**src/rtl/i2c_slave_rx_pkg.sv**
```systemverilog
// Shared definitions for the write-only I2C target: FSM state encoding,
// bus-level constants and the address-match helper.
package i2c_slave_rx_pkg;

    typedef enum logic [2:0] {
        ST_IDLE     = 3'd0,
        ST_ADDR     = 3'd1,
        ST_ADDR_ACK = 3'd2,
        ST_DATA     = 3'd3,
        ST_DATA_ACK = 3'd4,
        ST_IGNORE   = 3'd5
    } state_e;

    localparam logic       I2C_ACK       = 1'b0;
    localparam logic       I2C_NACK      = 1'b1;
    localparam logic       RW_WRITE      = 1'b0;
    localparam logic [3:0] BITS_PER_BYTE = 4'd8;

    function automatic logic addr_match(input logic [7:0] addr_byte,
                                        input logic [6:0] own_addr);
        return (addr_byte[7:1] == own_addr) && (addr_byte[0] == RW_WRITE);
    endfunction

endpackage

```
**src/rtl/i2c_slave_rx_sync_edge.sv**
```systemverilog
// Synchronizer plus one delay flop for an asynchronous bus line; provides the
// synchronized level and single-cycle rise/fall pulses.
module i2c_sync_edge #(
    parameter int STAGES = 2
) (
    input  logic clk,
    input  logic reset,
    input  logic d_i,
    output logic level_o,
    output logic rise_o,
    output logic fall_o
);

    logic [STAGES-1:0] sync_q;
    logic              dly_q;

    // Reset to the idle-high bus level so that leaving reset creates no edge.
    always_ff @(posedge clk or posedge reset) begin
        if (reset) begin
            sync_q <= '1;
            dly_q  <= 1'b1;
        end else begin
            sync_q <= {sync_q[STAGES-2:0], d_i};
            dly_q  <= sync_q[STAGES-1];
        end
    end

    assign level_o = sync_q[STAGES-1];
    assign rise_o  = sync_q[STAGES-1] & ~dly_q;
    assign fall_o  = ~sync_q[STAGES-1] & dly_q;

endmodule

```
**src/rtl/i2c_slave_rx.sv**
```systemverilog
// Write-only I2C target: detects START/STOP, matches a 7-bit address, ACKs
// address and data bytes, and strobes each received data byte out.
module i2c_slave_rx
    import i2c_slave_rx_pkg::*;
#(
    parameter logic [6:0] SLAVE_ADDR  = 7'h42,
    parameter int         SYNC_STAGES = 2
) (
    input  logic       clk,
    input  logic       reset,
    input  logic       scl_in,
    input  logic       sda_in,
    output logic       sda_oe,
    output logic [7:0] rx_data,
    output logic       rx_valid,
    output logic       busy,
    output logic       addr_hit
);

    logic scl_lvl_s, scl_rise_s, scl_fall_s;
    logic sda_lvl_s, sda_rise_s, sda_fall_s;
    logic start_s, stop_s;

    state_e     state_q,    state_d;
    logic [3:0] bit_cnt_q,  bit_cnt_d;
    logic [7:0] shift_q,    shift_d;
    logic       sda_oe_q,   sda_oe_d;
    logic [7:0] rx_data_q,  rx_data_d;
    logic       rx_valid_q, rx_valid_d;
    logic       busy_q,     busy_d;
    logic       addr_hit_q, addr_hit_d;

    i2c_sync_edge #(.STAGES(SYNC_STAGES)) u_scl_sync (
        .clk     (clk),
        .reset   (reset),
        .d_i     (scl_in),
        .level_o (scl_lvl_s),
        .rise_o  (scl_rise_s),
        .fall_o  (scl_fall_s)
    );

    i2c_sync_edge #(.STAGES(SYNC_STAGES)) u_sda_sync (
        .clk     (clk),
        .reset   (reset),
        .d_i     (sda_in),
        .level_o (sda_lvl_s),
        .rise_o  (sda_rise_s),
        .fall_o  (sda_fall_s)
    );

    assign start_s = scl_lvl_s & sda_fall_s;
    assign stop_s  = scl_lvl_s & sda_rise_s;

    // State, shifter, counter and all outputs are registered here.
    always_ff @(posedge clk or posedge reset) begin
        if (reset) begin
            state_q    <= ST_IDLE;
            bit_cnt_q  <= 4'd0;
            shift_q    <= 8'h00;
            sda_oe_q   <= 1'b0;
            rx_data_q  <= 8'h00;
            rx_valid_q <= 1'b0;
            busy_q     <= 1'b0;
            addr_hit_q <= 1'b0;
        end else begin
            state_q    <= state_d;
            bit_cnt_q  <= bit_cnt_d;
            shift_q    <= shift_d;
            sda_oe_q   <= sda_oe_d;
            rx_data_q  <= rx_data_d;
            rx_valid_q <= rx_valid_d;
            busy_q     <= busy_d;
            addr_hit_q <= addr_hit_d;
        end
    end

    // Next-state logic; bus conditions outrank SCL edges seen in the same cycle.
    always_comb begin
        state_d    = state_q;
        bit_cnt_d  = bit_cnt_q;
        shift_d    = shift_q;
        sda_oe_d   = sda_oe_q;
        rx_data_d  = rx_data_q;
        rx_valid_d = 1'b0;
        busy_d     = busy_q;
        addr_hit_d = addr_hit_q;

        if (stop_s && (state_q != ST_IDLE)) begin
            state_d    = ST_IDLE;
            sda_oe_d   = 1'b0;
            busy_d     = 1'b0;
            addr_hit_d = 1'b0;
        end else if (start_s) begin
            state_d    = ST_ADDR;
            bit_cnt_d  = 4'd0;
            shift_d    = 8'h00;
            sda_oe_d   = 1'b0;
            busy_d     = 1'b1;
            addr_hit_d = 1'b0;
        end else begin
            case (state_q)
                ST_ADDR, ST_DATA: begin
                    if (scl_rise_s && (bit_cnt_q < BITS_PER_BYTE)) begin
                        shift_d   = {shift_q[6:0], sda_lvl_s};
                        bit_cnt_d = bit_cnt_q + 4'd1;
                    end else if (scl_fall_s && (bit_cnt_q == BITS_PER_BYTE)) begin
                        if (state_q == ST_DATA) begin
                            rx_data_d  = shift_q;
                            rx_valid_d = 1'b1;
                            sda_oe_d   = 1'b1;
                            state_d    = ST_DATA_ACK;
                        end else if (addr_match(shift_q, SLAVE_ADDR)) begin
                            sda_oe_d   = 1'b1;
                            addr_hit_d = 1'b1;
                            state_d    = ST_ADDR_ACK;
                        end else begin
                            sda_oe_d   = 1'b0;
                            state_d    = ST_IGNORE;
                        end
                    end else begin
                        state_d = state_q;
                    end
                end
                ST_ADDR_ACK, ST_DATA_ACK: begin
                    // The first falling edge here ends the ninth (ACK) clock.
                    if (scl_fall_s) begin
                        sda_oe_d  = 1'b0;
                        bit_cnt_d = 4'd0;
                        state_d   = ST_DATA;
                    end else begin
                        state_d = state_q;
                    end
                end
                ST_IGNORE: begin
                    sda_oe_d = 1'b0;
                end
                ST_IDLE: begin
                    state_d = ST_IDLE;
                end
                default: begin
                    state_d    = ST_IDLE;
                    sda_oe_d   = 1'b0;
                    busy_d     = 1'b0;
                    addr_hit_d = 1'b0;
                end
            endcase
        end
    end

    assign sda_oe   = sda_oe_q;
    assign rx_data  = rx_data_q;
    assign rx_valid = rx_valid_q;
    assign busy     = busy_q;
    assign addr_hit = addr_hit_q;

endmodule
```
**config.mk**
```make
export PLATFORM = asap7
export DESIGN_NAME = i2c_slave_rx
export DESIGN_NICKNAME = d
export VERILOG_FILES = /design/src/rtl/i2c_slave_rx_pkg.sv /design/src/rtl/i2c_slave_rx_sync_edge.sv /design/src/rtl/i2c_slave_rx.sv
export SDC_FILE = /design/constraint.sdc
export NUM_CORES = 1
export LEC_CHECK = 0
export BUFFER_PORTS_ARGS = -buffer_cell BUFx2_ASAP7_75t_R
export CORE_ASPECT_RATIO = 1.75
export CORE_MARGIN = 1
export CORE_UTILIZATION = 55
export CORNER = BC
export DETAILED_ROUTE_END_ITERATION = 10
export GPL_TIMING_DRIVEN = 0
export HOLD_SLACK_MARGIN = 15.0
export PLACE_DENSITY = 0.73
export SYNTH_ARGS = -nofsm -noshare
export SYNTH_HDL_FRONTEND = slang
export SYNTH_SLANG_ARGS = --single-unit
```
**constraint.sdc**
```tcl
# times in ps, capacitances in fF
create_clock -name clk -period 440 [get_ports clk]
set_input_delay 88 -clock clk [delete_from_list [all_inputs] [get_ports clk]]
set_output_delay 88 -clock clk [all_outputs]
set_load 1 [all_outputs]
```
# Word level (Yosys, flattened, before mapping)
# Index checks and enable logic that the tools add are counted.
# word_totals
reg_bits	33
in_bits	4
out_inout_bits	12
elab_cells	104
# classes
add_sub_neg	1
order_cmp	1
n_eq_ne	18
muxes	39
bitwise	14
reduce_logical	19
# ops
operator	count
2-to-1 mux 8 bit	3
2-to-1 mux 1 bit	22
2-to-1 mux 3 bit	7
inequality test 4 bit (second input constant)	5
2-to-1 mux 4 bit	3
inequality test 3 bit (second input constant)	4
AND reduction 4 bit	3
one-hot mux 3 bit (3 select lines)	1
inverter 1 bit	8
one-hot mux 4 bit (2 select lines)	1
equality test 7 bit (second input constant)	1
bitwise AND 1 bit	6
equality test 3 x 2 -> 1 bit (second input constant)	2
equality test 3 bit (second input constant)	2
inequality test 3 x 1 -> 1 bit (second input constant)	2
AND reduction 6 bit	1
nonzero test 3 bit	2
OR reduction 6 bit	1
AND reduction 5 bit	1
adder 4 x 1 -> 4 bit (second input constant)	1
equality test 4 bit (second input constant)	1
logical AND 1 bit	4
less-than comparator 4 bit (second input constant)	1
nonzero test 2 bit	2
other kinds (7)	8

# Longest topological paths before layout
# Gate-level depths: netlist (run 1).
# depth
depth_word	9
ltp_mapped	8
depth_no_buf	5

# Modules after synthesis
# A second synthesis (run 1) with hierarchy kept.
# hier_totals
hier_cells	175
hier_area_um2	25.996
# by_module_without_submodules
module	instances	cells_per_inst	area_per_inst_um2	seq_area_each_um2
i2c_slave_rx	1	157	22.818	10.235
i2c_sync_edge	2	9	1.589	1.137

# Least setup slack after synthesis (run 1)
# No wires, ideal clock.
# synth_path
path_kind	register to register
from	reg u_scl_sync.sync_q[1]
to	reg state_q[1]
setup_time_ps	15.4
arrival_ps	193.4
required_time_ps	424.6
slack_ps	231.2
path_stages_with_launch	8
n_path_buf	2
period_less_slack_ps	208.8
cell_sequence	DFFASRHQNx1 INVx2 BUFx6f OR5x1 AO32x1 BUFx6f OR5x1 NAND3x1
# synth_between
elab_chain_len	5
elab_cells_between_ends	15
cone_classes	eq/ne: 4; mux: 2; bitwise: 5; reduce/logical: 4
# synth_lines
element	line	rtl
start, declared	i2c_slave_rx_sync_edge.sv:14	logic [STAGES-1:0] sync_q;
start signal, assigned	i2c_slave_rx_sync_edge.sv:23	sync_q <= {sync_q[STAGES-2:0], d_i};
inverter 1 bit	i2c_slave_rx_sync_edge.sv:30	assign fall_o = ~sync_q[STAGES-1] & dly_q;
bitwise AND 1 bit	i2c_slave_rx_sync_edge.sv:30	
logical AND 1 bit	i2c_slave_rx.sv:106	end else if (scl_fall_s && (bit_cnt_q == BITS_PER_BYTE)) begin
inequality test 4 bit (no source line)	-	
AND reduction 4 bit (no source line)	-	
end signal, assigned	i2c_slave_rx.sv:66	state_q <= state_d;
end, declared	i2c_slave_rx.sv:24	state_e state_q, state_d;
# Parallel ways exist; a longest one is shown, timed or not.
# A chain may end at the register's enable or synchronous reset.

# Worst setup path in the final report (run 1)
# Same ends and word-level chain as after synthesis.

==> results.md, run 1 <==
- Status: finished clean
- Clk slew on worst S/H paths: 22 ps
- Top_reg_cell synth: DFFASRHQNx1
- Hold/Removal Path Class: flip-flop to flip-flop
- # hold bufs at CTS: 0
- Dpl ws: 219 ps
- Critical path peak fanout: 10
- Global-route wire length before repair: 755 µm
- Iter 0 DRT Violations: 23
- Lkg Pwr: between 15 and 20 nW
- Crit end category: flip-flop
- Later-pin clock latency in the skew report: 38 ps
- Slew @ Worst Pin: 215 ps
- Router iterations before antenna repair: 2
- Setup CP Type: flip-flop to flip-flop
- Synth area leader: DFFASRHQNx1
- Reg2reg start: u_scl_sync.sync_q[1]
- Cell with the most instances after synthesis: INVx1
- Hold Vio Cnt, Final: 0
- FF-to-FF setup slack: 216 ps
- Syn Inst Count: 182
- Vias per std cell: between 5 and 6
- Async SR Flop Fraction: 100%
- Worst EP required: around 460 ps
- DIE HEIGHT: 11.1 µm
- Largest cells by area after synthesis: DFFASRHQNx1, OA21x2, INVx1
- Synth cell count leaders: INVx1, DFFASRHQNx1, OA21x2
- Vias: 1736
- Setup TNS: 0 ps
- Vias in the first global route: between 1500 and 2000
- Port bufs: 15
- Clock Tree Root: BUFx2
- Core area: 45.7 µm²
- NumNets Final: 240
- Synthesis warning total: 1
- Area delta synth->final: 20.5%
- Die X: between 7 and 8 µm
- DRT Wirelength: around 450 µm
- Largest net degree at the start of global routing: 34
- I/O pins: 16
- CTS tree: done
- Post-CTS resize count: 0
- RSZ-0062 raised after global routing: no
- Pwr per Cell Area: roughly 14000 mW/mm²
- ANT nets after route: 0
- Synth Cell Area: 26.0 µm²
- Total track usage: 7.44%
- Post-synthesis sequential area ratio: 48.2%
- Die area: approximately 80 µm²
- Layout cell share with drive strength beyond 1: between 30% and 40%
- Clock buffer depth: 2
- Max Cap Viol: 0
- Num rows: 33
- Peak supply drop: 6610 µV
- Rel. slew slack: 32.9%
- Max Fclk: 4450 MHz
- Crit path largest cell delay: ~56 ps
- N_diodes: 0
- Final period utilization: between 50 and 60%
- Residual DRC count: 0
- TritonCTS buffer count: 5
- Distinct cells, synth: 28
- Hpwl dp: 349 µm
- DR WL/cell: 1.47 µm
- Initial core utilization: 56.8%
- Final Slew Violations: 0
- FF-to-FF End: state_q[1]
- Nature of the critical path startpoint: flip-flop
- Gr ovfl total: 0
- Yosys reg bits: 33
- Post-CTS Setup Bufs: 0
- Worst path cell trace: INVx2 > BUFx6f > OR5x1 > AO32x1 > BUFx6f > OR5x1 > NAND3x1
- Synth top area share: 48.2%
- Data arrival time at the worst-slack endpoint: around 250 ps
- Hold endpoint: u_scl_sync.sync_q[1]
- Skew final: 3.31 ps
- CTS Sinks: 33
- Worst Reg2Reg Path Length in Cells: 7
- Min Tclk post-route: 224 ps
- Final worst slack: 216 ps
- Hold depth: 1
- GP Congestion: ~0.51
- Crit-path slowest cell: DFFASRHQNx1
- Synthesized area per cell: 0.143 µm²
- Endpoints failing setup: 0
- H-tree depth: 2
- Worst Hold Launch: u_scl_sync.sync_q[0]
-- cell usage in the layout (no fill, tap or decap), types with 2 or more instances in the layout --
cell type	instances
INVx1	35
DFFASRHQNx1	33
TIEHIx1	33
OA21x2	23
BUFx2	21
NAND2x1	15
OAI21x1	10
BUFx3	7
AND2x2	7
AND3x1	6
AO21x1	6
OR3x1	4
AND5x1	4
BUFx6f	3
AO32x1	3
AND4x1	3
OR4x1	3
OA211x2	3
INVx2	2
XOR2x2	2
OR5x1	2
OAI22x1	2
NAND3x1	2
BUFx12	2
-- final cells by class --
| class | count | area [µm²] |
|---|---|---|
| buffer | 10 | 1.05 |
| clock buffer | 8 | 0.904 |
| fill | 270 | 14.4 |
| inverter | 37 | 1.65 |
| multi-input combinational | 101 | 10.7 |
| sequential | 33 | 12.5 |
| tap | 66 | 1.92 |
| tie | 33 | 1.44 |
| timing repair buffer | 15 | 1.09 |
-- cells by family after synthesis --
group	Yosys count	synth area share, %
simple gates	48	18.0
buf+inv	47	10.4
flops	33	48.2
compound gates	51	22.0
other cells	1	0.169
xor+xnor	2	1.24
-- flip-flops by register name (all words and copies together) (netlist names) --
| signal | flops |
|---|---|
| rx_data | 8 |
| shift_q | 8 |
| bit_cnt_q | 4 |
| state_q | 3 |
| u_scl_sync.sync_q | 2 |
| u_sda_sync.sync_q | 2 |
| addr_hit | 1 |
| busy | 1 |
| rx_valid | 1 |
| sda_oe | 1 |
| u_scl_sync.dly_q | 1 |
| u_sda_sync.dly_q | 1 |
-- power by group --
group	switching, mW	internal, mW
registers	0.0311	0.130
logic	0.102	0.102
clock network	0.0382	0.0487
total	0.171	0.281
-- worst max-delay path, delay by kind of cell (launching register included) --
| family | cells | cell delay [ps] |
|---|---|---|
| AO/OA/AOI/OAI | 1 | 28 |
| flip-flops | 1 | 56 |
| buffers and inverters | 3 | 43 |
| AND/OR/NAND/NOR | 3 | 81 |
-- through the flow --
stage	utilization (%)	std cells	cell area (µm²)	hold WS, ps	power (mW)
detailed placement	66.4	295	30.4	31.6	0.367
floorplan	-	214	27.4	30.8	0.343
finish	68.4	303	31.3	31.8	0.452
global placement	66.4	295	30.4	31.0	0.363
CTS	68.4	303	31.3	31.7	0.452
global route	68.4	303	31.3	32.4	0.465
-- worst max path at each step --
stage	startpoint	end	slack (ps)
floorplan	u_scl_sync.sync_q[1]	state_q[1]	231
global placement	u_scl_sync.sync_q[1]	state_q[1]	221
detailed placement	u_scl_sync.sync_q[1]	state_q[1]	219
CTS	u_scl_sync.sync_q[1]	state_q[1]	215
global route	u_scl_sync.sync_q[1]	state_q[1]	211
finish	u_scl_sync.sync_q[1]	state_q[1]	216
-- routing by layer --
layer  global-route usage [%]  wire length, µm  vias to the layer above
M4                       1.55               14                       22
M1                          -                -                      681
M5                       3.23               21                        0
M3                       18.5              276                       53
M2                       12.1              134                      980
M6                          0                0                        0
M7                          0                0                        -
Power figures use the tool's default switching activity.
==> inputs of run 2 (changes only) <==
--- a/config.mk
+++ b/config.mk
@@ -8,12 +8,12 @@
 export BUFFER_PORTS_ARGS = -buffer_cell BUFx2_ASAP7_75t_R
 export CORE_ASPECT_RATIO = 1.75
 export CORE_MARGIN = 1
-export CORE_UTILIZATION = 55
+export CORE_UTILIZATION = 54
 export CORNER = BC
 export DETAILED_ROUTE_END_ITERATION = 10
 export GPL_TIMING_DRIVEN = 0
 export HOLD_SLACK_MARGIN = 15.0
-export PLACE_DENSITY = 0.73
+export PLACE_DENSITY = 0.75
 export SYNTH_ARGS = -nofsm -noshare
 export SYNTH_HDL_FRONTEND = slang
 export SYNTH_SLANG_ARGS = --single-unit
==> constraint.sdc (replaced) <==
# times in ps, capacitances in fF
create_clock -name clk -period 205 [get_ports clk]
set_input_delay 41 -clock clk [delete_from_list [all_inputs] [get_ports clk]]
set_output_delay 41 -clock clk [all_outputs]
set_load 1 [all_outputs]
==> run 2 against run 1 <==
Net effect: setup slack got worse by 210 ps; sequential power increased by 110%; via count increased by 3.9%; sequential cell count unchanged; fmax increased by 12%; first-iteration DRC count increased by 17%; critical path depth unchanged; sequential share of layout area decreased by 2.0 points; die area increased by 1.4%; combinational power increased by 150%; largest power group unchanged.
==> results.md, run 2 (synthesis gave the netlist of run 1 again) <==
- Status: finished clean
- CTS Sinks: 33
- Most common cell after layout, fill and taps aside: INVx1
- Switching share of power: 37.3%
- Power Internal: roughly 0.65 mW
- Lkg Pwr: 16.5 nW
- DIE HEIGHT: 11.2 µm
- Hold Vio Cnt, Final: 0
- DRT Wirelength: 455 µm
- RSZ-0062 raised after global routing: no
- Later-pin clock latency in the skew report: between 30 and 40 ps
- Peak supply drop: 13900 µV
- Area delta synth->final: 26.9%
- Data arrival time at the worst-slack endpoint: 228 ps
- Setup CP Type: flip-flop to flip-flop
- Max Cap Viol: 0
- Power, Total: 1.04 mW
- Nature of the critical path startpoint: flip-flop
- Slew @ Worst Pin: roughly 210 ps
- Max Fclk: 5000 MHz
- H-tree depth: 2
- Core area: 46.2 µm²
- Die area: 80.9 µm²
- DR WL/cell: 1.43 µm
- Clock Tree Root: BUFx2
- Gr ovfl total: 0
- Pwr per Cell Area: about 32000 mW/mm²
- Crit end category: flip-flop
- Min Tclk post-route: 200 ps
- Vias per std cell: 5.67
- TritonCTS buffer count: 5
- I/O pins: 16
- Fillers: approximately 260
- Rel. slew slack: 34.5%
- Num rows: 33
- Sequential share of power: ~33%
- Largest net degree at the start of global routing: 34
- Psw: 0.388 mW
- Hold/Removal Path Class: primary input to flip-flop
- Iter 0 DRT Violations: 27
- Initial core utilization: 56.2%
- ANT nets after route: 0
- Layout cell share with drive strength beyond 1: 35.3%
- Clk pwr share: between 10% and 20%
- Most frequent cells in the layout: INVx1, DFFASRHQNx1, TIEHIx1
- Residual DRC count: 0
- Hpwl dp: 329 µm
- Worst EP required: 232 ps
- Clk slew on worst S/H paths: 25 ps
- Port bufs: 15
- Endpoints failing setup: 0
- Vias: ~1800
- Vias in the first global route: 1747
- CTS tree: done
- Total track usage: 7.44%
- Global-route wire length before repair: 760 µm
- GP Congestion: 0.532
- NumNets Final: 255
- Final Slew Violations: 0
- N_diodes: 0
- Clock buffer depth: 2
- Router iterations before antenna repair: 3
- Final period utilization: between 90% and 100%
- Skew final: roughly 3 ps
- Setup TNS: 0 ps
- Die X: 7.24 µm
- Combinational Power Share: 48.8%
- Critical path peak fanout: 10
## run 2: worst max-delay path, stage by stage (launching register included)
cell and delay [ps]:
DFFASRHQNx1 49, BUFx6f 20, XOR2x2 23, OA21x2 15, AO32x1 25, BUFx6f 15, OR5x1 28, NAND3x1 12
## run 2: stage by stage
step	hold slack (ps)	cells	cell area [µm²]	utilization, %	worst slack [ps]
floorplan	30.8	214	27.4	-	2.70
global placement	30.9	295	30.4	65.8	-10.5
detailed placement	31.3	295	30.4	65.8	-10.2
CTS	22.3	315	32.5	70.4	1.72
global route	21.0	318	32.9	71.3	0.935
finish	23.1	318	32.9	71.3	4.98
## run 2: metal layers
| layer | wire [µm] | vias up | track usage, % |
|---|---|---|---|
| M5 | 18 | 0 | 2.85 |
| M2 | 136 | 1001 | 12.5 |
| M1 | - | 711 | - |
| M6 | 0 | 0 | 0 |
| M7 | 0 | - | 0 |
| M4 | 22 | 19 | 1.69 |
| M3 | 278 | 72 | 18.4 |
## run 2: final cells by class
class	count	area [µm²]	area share, %
Tie cell	33	1.44	4.38
Clock buffer	7	0.831	2.52
Tap cell	66	1.92	5.84
Clock inverter	1	0.0875	0.266
Multi-Input combinational cell	101	10.9	33.1
Buffer	8	1.02	3.10
Timing Repair Buffer	32	2.58	7.84
Sequential cell	33	12.5	38.0
Inverter	37	1.65	5.00
## run 2: power by group through the flow
stage               clock network (mW)  logic [mW]  registers (mW)
detailed placement                   0       0.432           0.354
CTS                              0.193       0.472           0.341
finish                           0.191       0.507           0.341
global placement                     0       0.430           0.353
floorplan                            0       0.394           0.343
global route                     0.200       0.525           0.345
## run 2: repair_timing
action,4_1_cts,5_1_grt
setup endpoints to repair,19,5
setup buffers,9,4
resized for setup,5,4
pin swaps,6,3
hold buffers,4,0
endpoints found under the hold margin,2,0
## run 2: path summary, 6_finish.rpt
path | from | endpoint | slack [ps] | depth (start not counted)
max reg2reg | state_q[2] | state_q[1] | 5 | 7
max in group asynchronous | reset | u_scl_sync.dly_q | 79 | 2
min in group asynchronous | reset | sda_oe | 52 | 2
min reg2reg | u_scl_sync.sync_q[0] | u_scl_sync.sync_q[1] | 32 | 1
max | state_q[2] | state_q[1] | 5 | 7
min | scl_in | u_scl_sync.sync_q[0] | 23 | 3
==> inputs of run 3 (changes only) <==
--- a/config.mk
+++ b/config.mk
@@ -6,7 +6,6 @@
 export NUM_CORES = 1
 export LEC_CHECK = 0
 export BUFFER_PORTS_ARGS = -buffer_cell BUFx2_ASAP7_75t_R
-export CORE_ASPECT_RATIO = 1.75
 export CORE_MARGIN = 1
 export CORE_UTILIZATION = 54
 export CORNER = BC
==> run 3 against run 2 <==
Net effect: die area down 1.3%; fmax shrank 0.80%; sequential power about the same; power fell by 1.0%; core utilization is 1.5 points lower; sequential cell count unchanged; largest power group unchanged.
==> results.md, run 3 (synthesis gave the netlist of run 1 again) <==
- Crit end category: flip-flop
- Sequential share of power: about 33%
- Total track usage: approximately 6.9%
- Vias: 1858
- Clk pwr share: 18.5%
- Nature of the critical path startpoint: flip-flop
- Setup TNS: 0 ps
- Port bufs: 15
- Multi-input gate area: 10.9 µm²
- Pwr per Cell Area: 31800 mW/mm²
- Gr ovfl total: 0
- Rel. slew slack: 31.0%
- Data arrival time at the worst-slack endpoint: 228 ps
- Power, Total: around 1 mW
- Router iterations before antenna repair: 2
- Lkg Pwr: 16.3 nW
- GP Congestion: 0.547
- Worst EP required: 231 ps
- Clock Tree Root: BUFx2
- DR WL/cell: 1.42 µm
- Hold depth: 3
- Final worst slack: 3.37 ps
- Most frequent cells in the layout: INVx1, DFFASRHQNx1, TIEHIx1
- Vias in the first global route: 1576
- Status: finished clean
- Die X: 8.93 µm
- FF-to-FF End: state_q[1]
- M2 GRT Util: between 10% and 20%
- Max Fclk: 4960 MHz
- Slew @ Worst Pin: 221 ps
- Combinational Power Share: 48.5%
- Reg area: 12.5 µm²
- Switching share of power: 37.2%
- Later-pin clock latency in the skew report: 39 ps
- Clk slew on worst S/H paths: roughly 22 ps
- Min Tclk post-route: 202 ps
- Vias per std cell: 6.15
- Core area: 46.3 µm²
- Worst Reg2Reg Path Length in Cells: 7
- Max Cap Viol: 0
- Reg2reg start: u_sda_sync.sync_q[1]
- Most common cell after layout, fill and taps aside: INVx1
- Setup CP Type: flip-flop to flip-flop
- Skew final: 3.99 ps
- TritonCTS buffer count: 5
- Hold Vio Cnt, Final: 0
- Area delta synth->final: 24.4%
- Iter 0 DRT Violations: 34
- Fillers: 266
- Worst Hold Launch: scl_in
- Final Slew Violations: 0
- DRT Wirelength: 428 µm
- Endpoints failing setup: 0
- Layout cell share with drive strength beyond 1: 35.3%
- CTS Sinks: 33
- Num rows: 25
- Hpwl dp: 304 µm
- Clock buffer depth: 2
- Critical path peak fanout: 6
- Peak supply drop: 5600 µV
- CTS tree: done
- H-tree depth: 2
- I/O pins: 16
- Die area: 79.8 µm²
- Hold endpoint: u_scl_sync.sync_q[0]
- NumNets Final: approximately 260
- Most Crowded Layer GR: M2
- Global-route wire length before repair: 696 µm
- Grt M3 use: 13.2%
- GRT M4 Usage: 2.89%
- Residual DRC count: 0
- Power Internal: 0.646 mW
- DIE HEIGHT: around 8.9 µm
- Initial core utilization: 56.1%
- N_diodes: 0
- Final period utilization: between 90% and 100%
- Hold/Removal Path Class: primary input to flip-flop
- RSZ-0062 raised after global routing: yes
- Psw: ~0.38 mW
- Dpl ws: -9.45 ps
- Largest net degree at the start of global routing: 34
- FF-to-FF setup slack: 3 ps
- ANT nets after route: 0
==> run 3: layer usage <==
| metal | up-vias | part of all wire, % | wire length, µm |
|---|---|---|---|
| M3 | 95 | 50 | 213 |
| M4 | 9 | 9.6 | 41 |
| M2 | 1043 | 39 | 166 |
| M5 | 0 | 1.4 | 6 |
| M6 | 0 | 0 | 0 |
| M7 | - | 0 | 0 |
| M1 | 711 | - | - |
==> run 3: what timing repair did <==
action	4_1_cts	5_1_grt
hold buffers	4	0
setup endpoints to repair	20	14
setup buffers	5	8
gates resized for setup	2	2
pin swaps	2	7
endpoints found under the hold margin	2	0
==> run 3: worst max path at each step <==
stage / depth (start not counted) / slack, ps / to / startpoint
3_3_place_gp: 8 / -9 / shift_q[7] / state_q[1]
6_report: 7 / 3 / state_q[1] / u_sda_sync.sync_q[1]
5_1_grt: 7 / -3 / state_q[1] / u_sda_sync.sync_q[1]
2_1_floorplan: 8 / 3 / shift_q[7] / state_q[1]
4_1_cts: 7 / 0.2 / state_q[1] / u_scl_sync.sync_q[1]
3_5_place_dp: 8 / -9 / shift_q[7] / state_q[1]
==> run 3: metrics by stage <==
step	cells	utilization [%]	hold slack (ps)	cell area [µm²]
6_report	302	69.8	23.3	32.3
5_1_grt	302	69.8	21.5	32.3
4_1_cts	295	68.4	22.8	31.7
3_5_place_dp	279	64.6	31.5	29.9
3_3_place_gp	279	64.6	31.1	29.9
2_1_floorplan	214	-	30.8	27.4
==> run 3: final cells by class <==
| class | count | share of cell area, % |
|---|---|---|
| Clock inverter | 1 | 0.271 |
| Timing Repair Buffer | 32 | 7.81 |
| Tap cell | 50 | 4.51 |
| Tie cell | 33 | 4.47 |
| Clock buffer | 7 | 2.57 |
| Inverter | 37 | 5.10 |
| Sequential cell | 33 | 38.7 |
| Buffer | 8 | 2.80 |
| Multi-Input combinational cell | 101 | 33.7 |
==> run 3: power by group through the flow <==
| stage | registers [mW] | logic, mW | clock network (mW) |
|---|---|---|---|
| floorplan | 0.343 | 0.394 | 0 |
| global placement | 0.350 | 0.430 | 0 |
| detailed placement | 0.351 | 0.431 | 0 |
| CTS | 0.338 | 0.458 | 0.191 |
| global route | 0.344 | 0.519 | 0.198 |
| finish | 0.339 | 0.499 | 0.190 |
==> run 3: critical path, cell delays in order, from the launching register on <==
cell and delay, ps:
DFFASRHQNx1 45, BUFx6f 17, XOR2x2 26, AOI211x1 15
AO32x1 29, BUFx6f 15, OR5x1 32, NAND3x1 11
